### config.mk
export PLATFORM = asap7
export DESIGN_NAME = cache_arbiter_flat
export DESIGN_NICKNAME = d
export VERILOG_FILES = /design/src/rtl/cache_arbiter_pkg.sv /design/src/rtl/cache_arbiter_if.sv /design/src/rtl/cache_arb_grant_sel.sv /design/src/rtl/cache_arbiter_chk.sv /design/src/rtl/cache_arbiter.sv /design/src/flat_wrapper.sv
export SDC_FILE = /design/constraint.sdc
export NUM_CORES = 1
export LEC_CHECK = 0
export BUFFER_PORTS_ARGS = -buffer_cell BUFx2_ASAP7_75t_R
export CAP_MARGIN = 20
export CORE_AREA = 1 1 53.1 53.3
export CORNER = TC
export DETAILED_ROUTE_END_ITERATION = 7
export DIE_AREA = 0 0 54.1 54.3
export PLACE_DENSITY = 0.31
export SLEW_MARGIN = 25
export SYNTH_ARGS = -nofsm -noshare
export SYNTH_HDL_FRONTEND = slang
export SYNTH_SLANG_ARGS = --single-unit
### constraint.sdc
# times in ps, capacitances in fF
create_clock -name clk -period 434 [get_ports clk]
set_input_delay 86.8 -clock clk [delete_from_list [all_inputs] [get_ports clk]]
set_output_delay 86.8 -clock clk [all_outputs]
set_load 1 [all_outputs]
### src/rtl/cache_arbiter_pkg.sv
// Shared types and constants for the L1-to-L2 line-port arbiter.
package cache_arbiter_pkg;

    localparam int ADDR_W = 16;
    localparam int LINE_W = 256;
    localparam int OFF_W  = 5;

    typedef logic [ADDR_W-1:0] lc3b_word;
    typedef logic [LINE_W-1:0] lc3b_block;

    typedef enum logic [1:0] {
        ARB_IDLE = 2'd0,
        ARB_I    = 2'd1,
        ARB_D    = 2'd2
    } lc3b_arb_state;

    typedef struct packed {
        logic      read;
        logic      write;
        lc3b_word  address;
        lc3b_block wdata;
    } lc3b_line_req;

    localparam lc3b_word LINE_MASK = {{(ADDR_W-OFF_W){1'b1}}, {OFF_W{1'b0}}};

    function automatic lc3b_word line_align(input lc3b_word addr);
        return addr & LINE_MASK;
    endfunction

endpackage

### src/rtl/cache_arbiter_if.sv
// One line-granular memory port; the requester is master, the responder slave.
interface cache_arbiter_if;
    import cache_arbiter_pkg::*;

    logic      read;
    logic      write;
    lc3b_word  address;
    lc3b_block wdata;
    lc3b_block rdata;
    logic      resp;

    modport master (output read, write, address, wdata, input rdata, resp);
    modport slave  (input read, write, address, wdata, output rdata, resp);

endinterface

### src/rtl/cache_arb_grant_sel.sv
// Combinational winner pick between I- and D-cache requests.
// CACHE_ARB_RR_EN selects round-robin tie-break; otherwise D-cache always wins ties.
module cache_arb_grant_sel
    import cache_arbiter_pkg::*;
(
    input  logic          i_req_i,
    input  logic          i_req_d,
`ifdef CACHE_ARB_RR_EN
    input  lc3b_arb_state i_last_grant,
`endif
    output lc3b_arb_state o_grant
);

    // Winner selection; a tie is the only case where the builds differ
    always_comb begin
        o_grant = ARB_IDLE;
        if (i_req_i && i_req_d) begin
`ifdef CACHE_ARB_RR_EN
            if (i_last_grant == ARB_D) begin
                o_grant = ARB_I;
            end else begin
                o_grant = ARB_D;
            end
`else
            o_grant = ARB_D;
`endif
        end else if (i_req_d) begin
            o_grant = ARB_D;
        end else if (i_req_i) begin
            o_grant = ARB_I;
        end else begin
            o_grant = ARB_IDLE;
        end
    end

endmodule

### src/rtl/cache_arbiter_chk.sv
// Simulation-only protocol checks for cache_arbiter: illegal read+write and stray mem_resp.
module cache_arbiter_chk
    import cache_arbiter_pkg::*;
(
    input logic          clk,
    input logic          rst_n,
    input logic          i_ic_read,
    input logic          i_ic_write,
    input logic          i_dc_read,
    input logic          i_dc_write,
    input lc3b_arb_state i_state,
    input logic          i_mem_resp
);

    a_ic_rw: assert property (@(posedge clk) disable iff (!rst_n)
        (i_state == ARB_IDLE) |-> !(i_ic_read && i_ic_write))
        else $warning("cache_arbiter: I-cache read and write together");

    a_dc_rw: assert property (@(posedge clk) disable iff (!rst_n)
        (i_state == ARB_IDLE) |-> !(i_dc_read && i_dc_write))
        else $warning("cache_arbiter: D-cache read and write together");

    a_idle_resp: assert property (@(posedge clk) disable iff (!rst_n)
        (i_state == ARB_IDLE) |-> !i_mem_resp)
        else $warning("cache_arbiter: mem_resp with no transaction open");

endmodule

### src/rtl/cache_arbiter.sv
// Shares one line port to L2/pmem between I-cache and D-cache; the winner's request is
// latched and replayed until mem_resp. Optional round-robin tie-break via CACHE_ARB_RR_EN.
module cache_arbiter
    import cache_arbiter_pkg::*;
(
    input  logic            clk,
    input  logic            rst_n,
    cache_arbiter_if.slave  ic_bus,
    cache_arbiter_if.slave  dc_bus,
    cache_arbiter_if.master mem_bus
);

    lc3b_arb_state r_state;
    lc3b_line_req  r_req;
    lc3b_arb_state w_grant;
    lc3b_line_req  w_sel;
    logic          w_req_i;
    logic          w_req_d;

    assign w_req_i = ic_bus.read | ic_bus.write;
    assign w_req_d = dc_bus.read | dc_bus.write;

`ifdef CACHE_ARB_RR_EN
    lc3b_arb_state r_last_grant;

    // Remember the most recent winner for the next tie
    always_ff @(posedge clk or negedge rst_n) begin
        if (!rst_n) begin
            r_last_grant <= ARB_I;
        end else if ((r_state == ARB_IDLE) && (w_grant != ARB_IDLE)) begin
            r_last_grant <= w_grant;
        end
    end
`endif

    cache_arb_grant_sel u_grant_sel (
        .i_req_i      (w_req_i),
        .i_req_d      (w_req_d),
`ifdef CACHE_ARB_RR_EN
        .i_last_grant (r_last_grant),
`endif
        .o_grant      (w_grant)
    );

    // Mux the winning cache's request toward the latch
    always_comb begin
        w_sel = '0;
        if (w_grant == ARB_D) begin
            w_sel = '{read: dc_bus.read, write: dc_bus.write,
                      address: dc_bus.address, wdata: dc_bus.wdata};
        end else begin
            w_sel = '{read: ic_bus.read, write: ic_bus.write,
                      address: ic_bus.address, wdata: ic_bus.wdata};
        end
    end

    // Arbitration FSM; a write request overrides a simultaneous read
    always_ff @(posedge clk or negedge rst_n) begin
        if (!rst_n) begin
            r_state <= ARB_IDLE;
            r_req   <= '0;
        end else begin
            case (r_state)
                ARB_IDLE: begin
                    if (w_grant != ARB_IDLE) begin
                        r_state       <= w_grant;
                        r_req.read    <= w_sel.read & ~w_sel.write;
                        r_req.write   <= w_sel.write;
                        r_req.address <= line_align(w_sel.address);
                        r_req.wdata   <= w_sel.wdata;
                    end
                end
                ARB_I, ARB_D: begin
                    if (mem_bus.resp) begin
                        r_state     <= ARB_IDLE;
                        r_req.read  <= 1'b0;
                        r_req.write <= 1'b0;
                    end
                end
                default: begin
                    r_state     <= ARB_IDLE;
                    r_req.read  <= 1'b0;
                    r_req.write <= 1'b0;
                end
            endcase
        end
    end

    assign mem_bus.read    = r_req.read;
    assign mem_bus.write   = r_req.write;
    assign mem_bus.address = r_req.address;
    assign mem_bus.wdata   = r_req.wdata;

    // Response reaches only the owner, in the same cycle as mem_resp
    assign ic_bus.rdata = mem_bus.rdata;
    assign dc_bus.rdata = mem_bus.rdata;
    assign ic_bus.resp  = mem_bus.resp & (r_state == ARB_I);
    assign dc_bus.resp  = mem_bus.resp & (r_state == ARB_D);

    cache_arbiter_chk u_chk (
        .clk        (clk),
        .rst_n      (rst_n),
        .i_ic_read  (ic_bus.read),
        .i_ic_write (ic_bus.write),
        .i_dc_read  (dc_bus.read),
        .i_dc_write (dc_bus.write),
        .i_state    (r_state),
        .i_mem_resp (mem_bus.resp)
    );

endmodule

### src/flat_wrapper.sv
// flat-port wrapper written by rule: the top's interface ports become plain ports
module cache_arbiter_flat import cache_arbiter_pkg::*;
  (clk, rst_n, ic_bus_read, ic_bus_write, ic_bus_address, ic_bus_wdata, ic_bus_rdata, ic_bus_resp, dc_bus_read, dc_bus_write, dc_bus_address, dc_bus_wdata, dc_bus_rdata, dc_bus_resp, mem_bus_read, mem_bus_write, mem_bus_address, mem_bus_wdata, mem_bus_rdata, mem_bus_resp);
  cache_arbiter_if ic_bus_i ();
  cache_arbiter_if dc_bus_i ();
  cache_arbiter_if mem_bus_i ();
  input  logic clk;
  input  logic rst_n;
  input wire logic [$bits(ic_bus_i.read)-1:0] ic_bus_read;
  input wire logic [$bits(ic_bus_i.write)-1:0] ic_bus_write;
  input wire logic [$bits(ic_bus_i.address)-1:0] ic_bus_address;
  input wire logic [$bits(ic_bus_i.wdata)-1:0] ic_bus_wdata;
  output wire logic [$bits(ic_bus_i.rdata)-1:0] ic_bus_rdata;
  output wire logic [$bits(ic_bus_i.resp)-1:0] ic_bus_resp;
  input wire logic [$bits(dc_bus_i.read)-1:0] dc_bus_read;
  input wire logic [$bits(dc_bus_i.write)-1:0] dc_bus_write;
  input wire logic [$bits(dc_bus_i.address)-1:0] dc_bus_address;
  input wire logic [$bits(dc_bus_i.wdata)-1:0] dc_bus_wdata;
  output wire logic [$bits(dc_bus_i.rdata)-1:0] dc_bus_rdata;
  output wire logic [$bits(dc_bus_i.resp)-1:0] dc_bus_resp;
  output wire logic [$bits(mem_bus_i.read)-1:0] mem_bus_read;
  output wire logic [$bits(mem_bus_i.write)-1:0] mem_bus_write;
  output wire logic [$bits(mem_bus_i.address)-1:0] mem_bus_address;
  output wire logic [$bits(mem_bus_i.wdata)-1:0] mem_bus_wdata;
  input wire logic [$bits(mem_bus_i.rdata)-1:0] mem_bus_rdata;
  input wire logic [$bits(mem_bus_i.resp)-1:0] mem_bus_resp;
  assign ic_bus_i.read = ic_bus_read;
  assign ic_bus_i.write = ic_bus_write;
  assign ic_bus_i.address = ic_bus_address;
  assign ic_bus_i.wdata = ic_bus_wdata;
  assign ic_bus_rdata = ic_bus_i.rdata;
  assign ic_bus_resp = ic_bus_i.resp;
  assign dc_bus_i.read = dc_bus_read;
  assign dc_bus_i.write = dc_bus_write;
  assign dc_bus_i.address = dc_bus_address;
  assign dc_bus_i.wdata = dc_bus_wdata;
  assign dc_bus_rdata = dc_bus_i.rdata;
  assign dc_bus_resp = dc_bus_i.resp;
  assign mem_bus_read = mem_bus_i.read;
  assign mem_bus_write = mem_bus_i.write;
  assign mem_bus_address = mem_bus_i.address;
  assign mem_bus_wdata = mem_bus_i.wdata;
  assign mem_bus_i.rdata = mem_bus_rdata;
  assign mem_bus_i.resp = mem_bus_resp;
  cache_arbiter u_core (.clk(clk), .rst_n(rst_n), .ic_bus(ic_bus_i), .dc_bus(dc_bus_i), .mem_bus(mem_bus_i));
endmodule
# [Word-level counts from Yosys, hierarchy flattened]
# Cells that the tools add are included.
[op_classes] eq_ne=5 mux=9 bitwise=6 n_reduce_logical=6
[ops] cell="$mux W274" n=2
[ops] cell="$mux W2" n=4
[ops] cell="$pmux W2 S2" n=2
[ops] cell="$eq A2 B2 Y1 const B" n=2
[ops] cell="$reduce_and A2 Y1" n=2
[ops] cell="$and A1 B1 Y1" n=3
[ops] cell="$eq A2 B1 Y1 const B" n=1
[ops] cell="$logic_not A2 Y1" n=1
[ops] cell="$ne A2 B1 Y1 const B" n=1
[ops] cell="$ne A2 B2 Y1 const B" n=1
[ops] cell="$or A1 B1 Y1" n=2
[ops] cell="$reduce_bool A2 Y1" n=1
[ops] cell="$reduce_or A2 Y1" n=1
[ops] cell="$logic_and A1 B1 Y1" n=1
[ops] cell="$mux W1" n=1
[ops] cell="$not A1 Y1" n=1
[word_totals] register_bits=271 in_bits=807

# [Depth between registers and ports, before layout]
[logic_depth] ltp_word=10 ltp_mapped=7 mapped_depth_nobuf=4

# [By module]
# Synthesis repeated with hierarchy kept, for this count alone.
[hier_totals] hier_cells=2307 hier_area_um2=265.531
[by_module_without_submodules] mod="cache_arbiter" n_inst=1 cells_each=2304 area_per_inst_um2=265.254 seq_area_each_um2=102.731
[by_module_without_submodules] mod="cache_arb_grant_sel" n_inst=1 cells_each=3 area_per_inst_um2=0.277 seq_area_each_um2=0.000

# [Worst setup path after synthesis]
# No wires, ideal clock.
[synth_timing] kind="input to register" start="in dc_bus_write" end="reg u_core.mem_bus.wdata[10] (netlist name)" setup_ps=25.8 arrival_time_ps=267.8 setup_slack_ps=140.4 cell_stages=6 path_cell_list="OR4x2 -> AND3x2 -> BUFx3 -> BUFx2 -> OA211x2 -> AOI21x1"
[synth_between] elab_chain_cells=5
[synth_lines] element="start: declaration" line_no="flat_wrapper.sv:16" text="input wire logic [$bits(dc_bus_i.write)-1:0] dc_bus_write;"
[synth_lines] element="$or A1 B1 Y1 (*)" line_no="cache_arbiter.sv:21" text="assign w_req_d = dc_bus.read | dc_bus.write;"
[synth_lines] element="$mux W2 / $logic_and A1 B1 Y1 (equally long branches)" line_no="cache_arb_grant_sel.sv:27, cache_arb_grant_sel.sv:17"
[synth_lines] element="$mux W2 (*)" line_no="cache_arb_grant_sel.sv:17" text="if (i_req_i && i_req_d) begin"
[synth_lines] element="$eq A2 B2 Y1 / $reduce_bool A2 Y1 (equally long branches)" line_no="cache_arbiter.sv:48, cache_arbiter.sv:65"
[synth_lines] element="$mux W274 / $reduce_and A2 Y1 (equally long branches)"
# Mark *: on every way between the ends. The rest lies on a longest branch, timed or not.
# A chain may end at the register's enable or synchronous reset.

# [Final worst setup path]
[layout_timing] start="reg u_core.r_state[1]" end="out dc_bus_resp"
[layout_between] elab_chain_cells=2
[layout_lines] element="start: declaration" line_no="cache_arbiter.sv:13" text="lc3b_arb_state r_state;"
[layout_lines] element="start signal: assignment" line_no="cache_arbiter.sv:66" text="r_state <= w_grant;"
[layout_lines] element="$eq A2 B2 Y1" line_no="cache_arbiter.sv:98" text="assign dc_bus.resp = mem_bus.resp & (r_state == ARB_D);"
[layout_lines] element="$and A1 B1 Y1" line_no="cache_arbiter.sv:98"
[layout_lines] element="end: declaration" line_no="flat_wrapper.sv:20" text="output wire logic [$bits(dc_bus_i.resp)-1:0] dc_bus_resp;"
# No other way between the ends.

==> impl_metrics.csv <==
group,metric,value,unit
clocking,cts_tree,"built",
floorplan,fp-row-count,193,
global_routing,grt_pass1_vias,19620,
synth,synth_area,260.8,um2
critical_path,crit_path_cell_trace,"INVx1, AND3x1, BUFx2",
power_and_ir_drop,ir_worst_vdd,3204,uV
critical_path,crit_slowest_cell,"DFFASRHQNx1",
sta,layout_setup_ws,81.73,ps
route,ant_nets,0,
synth,yosys_warnings,1,
sta,fmax,2.839,GHz
final_layout,drive_above_1_share,42.18,%
sta,slew_headroom,56.05,%
power_and_ir_drop,p_per_area,11010,nW/um2
clocking,postCtsSetupBuffers,0,
sta,min_period,352.3,ps
status,outcome,"complete, no violations",
sta,finalSetupTns,0,ps
critical_path,criticalPathCategory,"register to output pin",
route,wl_m2,5.092,mm
critical_path,worstReg2RegStart,"u_core.r_state[1]",
clocking,cts.clk_slew.worst_paths,15,ps
clocking,cts_buffers,21,
sta,post-route-period-util,81.17,%
route,dr.first_iter.drc_count,387,
synth,ys_seq_elements,271,
critical_path,worstPathRequired,347,ps
final_layout,area_delta_synth_final,22.79,%
place,dpl_cell_area,308.9,um2
hold_path,min_path_type,"input port to register",
place,port_buffers,811,
critical_path,arrival,265,ps
floorplan,coreArea,2713,um2
route,wire_per_inst,3.975,um
final_layout,num_antenna_cells,0,
synth,syn_area_per_cell,0.1150,um2
critical_path,r2r_cells,5,
synth,ys_types,20,
route,drc_errors,0,
route,routed_wl,13.52,mm
route,vias_per_cell,6.254,
hold_path,hold_depth,4,
sta,final_hold_viol_count,0,
clocking,insertion_delay,86,ps
power_and_ir_drop,p_leak,213.3,nW
global_routing,grt_pass1_wl,17.19,mm
clocking,cts_resized,0,
sta,worst_pin_slew,140.6,ps
hold_path,hold_start,"ic_bus_wdata[48]",
synth,synth_area_leaders,"DFFASRHQNx1, BUFx2, AOI21x1, OA211x2, INVx1",
sta,drv_slew,0,
clocking,cts_root_buf,"BUFx16f",
route,vias,21270,
place,routabilityCongestion,0.5566,
sta,rsz0062_at_grt,"false",
critical_path,critical-path-top-delay-family,"flip-flops",
sta,finClkSkew,9.743,ps
critical_path,r2r_end,"u_core.mem_bus.wdata[165]",
critical_path,critPathMaxStageDelay,86,ps
sta,setup_viol,0,
final_layout,final_common_cell,"BUFx2",
synth,synth_cells,2269,
place,dp.final_hpwl,11.51,mm
final_layout,stdcell_area,320.3,um2
critical_path,cp-start-kind,"register",
clocking,cts.sinks,271,
floorplan,initial_core_util,9.615,%
hold_path,min_to,"u_core.mem_bus.wdata[48]",
global_routing,grt_usage,5.239,%
global_routing,grt_overflow,0,
synth,yosys.area.top_type,"DFFASRHQNx1",
critical_path,crit_buf_inv,2,
critical_path,cp-end-kind,"output pin",
clocking,h-tree-depth,1,
critical_path,rrSetupSlack,87,ps
clocking,cts_max_path_buffers,3,
route,wl_m3,4.806,mm
synth,ys_seq_area_share,39.39,%
floorplan,die_height,54.30,um
final_layout,final_cell_mix,"BUFx2, INVx1, DFFASRHQNx1, TIEHIx1",
synth,synth_top_area_share,39.39,%
floorplan,ioPinCount,1595,
place,place_worst_setup_slack,18.02,ps
floorplan,dieArea,2938,um2
route,m4_length,2.021,mm
route,first_pass_iters,4,
critical_path,critPathMaxFanout,6,
final_layout,nNetsFinal,3613,
floorplan,die_w,54.10,um
run,maxCapViolations,0,
global_routing,grt_max_degree,60,
final_layout,fillers,11040,
[through the flow]
| stage | hold slack [ps] | power, mW | std cells | util, % |
|---|---|---|---|---|
| finish | 34.46 | 3.527 | 3400 | 11.81 |
| detailed placement | 57.87 | 2.761 | 3361 | 11.39 |
| global route | 21.83 | 3.730 | 3400 | 11.81 |
| global placement | 57.76 | 2.765 | 3361 | 11.39 |
| floorplan | 56.03 | 2.098 | 2543 | - |
| CTS | 2.692 | 3.629 | 3400 | 11.81 |
[Yosys cell counts]
cell	instances
NOR2x1	2
BUFx6f	3
AND3x1	3
AOI21x1	268
TIELOx1	1
OA211x2	268
OR2x2	3
BUFx3	7
NAND2x1	268
AO21x1	1
AO33x2	1
AND3x2	1
BUFx2	627
INVx1	540
MAJx2	1
DFFASRHQNx1	271
OR3x1	1
OR4x2	1
TIEHIx1	1
NAND3x2	1
[final cells by class]
class	instances	area [um2]	area share [%]
multi-input combinational	819	87.63	27.36
timing repair buffer	877	66.12	20.65
tap	581	16.94	5.290
clock buffer	28	9.914	3.096
tie	276	12.07	3.769
inverter	540	23.62	7.375
clock inverter	8	1.239	0.3870
sequential	271	102.7	32.08
[worst register-to-register path, stage delays in order, from the launching register on]
cell and delay, ps:
DFFASRHQNx1 86, AND3x2 45, BUFx6f 40, BUFx6f 53, OA211x2 84, AOI21x1 15
[state kept, by name (all words and copies together) (netlist names)]
name                    flops
u_core.mem_bus.write        1
u_core.mem_bus.address     11
u_core.mem_bus.wdata      256
u_core.r_state              2
u_core.mem_bus.read         1
[cells by family (layout without fill, tap and decap cells)]
logic type | count (synthesis) | count (layout) | share of synthesized area [%]
and+or+nand+nor | 280 | 280 | 9.486
buffers and inverters | 1177 | 1453 | 26.98
DFF | 271 | 271 | 39.39
other | 2 | 276 | 0.03354
adders and majority gates | 1 | 1 | 0.05031
AOI/OAI and AO/OA | 538 | 538 | 24.06
[worst max path at each step]
stage | startpoint | cells after the start | end | slack (ps)
2_1_floorplan | dc_bus_write | 6 | u_core.mem_bus.wdata[10] | 140
3_3_place_gp | dc_bus_write | 7 | u_core.mem_bus.wdata[236] | 14
3_5_place_dp | dc_bus_write | 7 | u_core.mem_bus.wdata[236] | 18
4_1_cts | u_core.r_state[1] | 3 | dc_bus_resp | 50
5_1_grt | u_core.r_state[1] | 5 | u_core.mem_bus.wdata[165] | 54
6_report | u_core.r_state[1] | 3 | dc_bus_resp | 82
[where the power goes]
part	switching [mW]	total, mW	internal (mW)
combinational	0.737	1.33	0.591
sequential	0.235	1.35	1.11
clock	0.330	0.851	0.521
[per-layer routing]
layer | global-route usage (%) | share of wire [%]
M5 | 2.635 | 9.2
M2 | 11.12 | 38
M4 | 3.876 | 15
M6 | 1.389 | 2.6
M7 | 0 | 0.030
M3 | 7.942 | 36
[timing repair]
action / CTS / global route
setup endpoints to repair: 0 / 0
hold buffers: 3 / 0
endpoints found under the hold margin: 40 / 0
(Power assumes the default switching activity.)
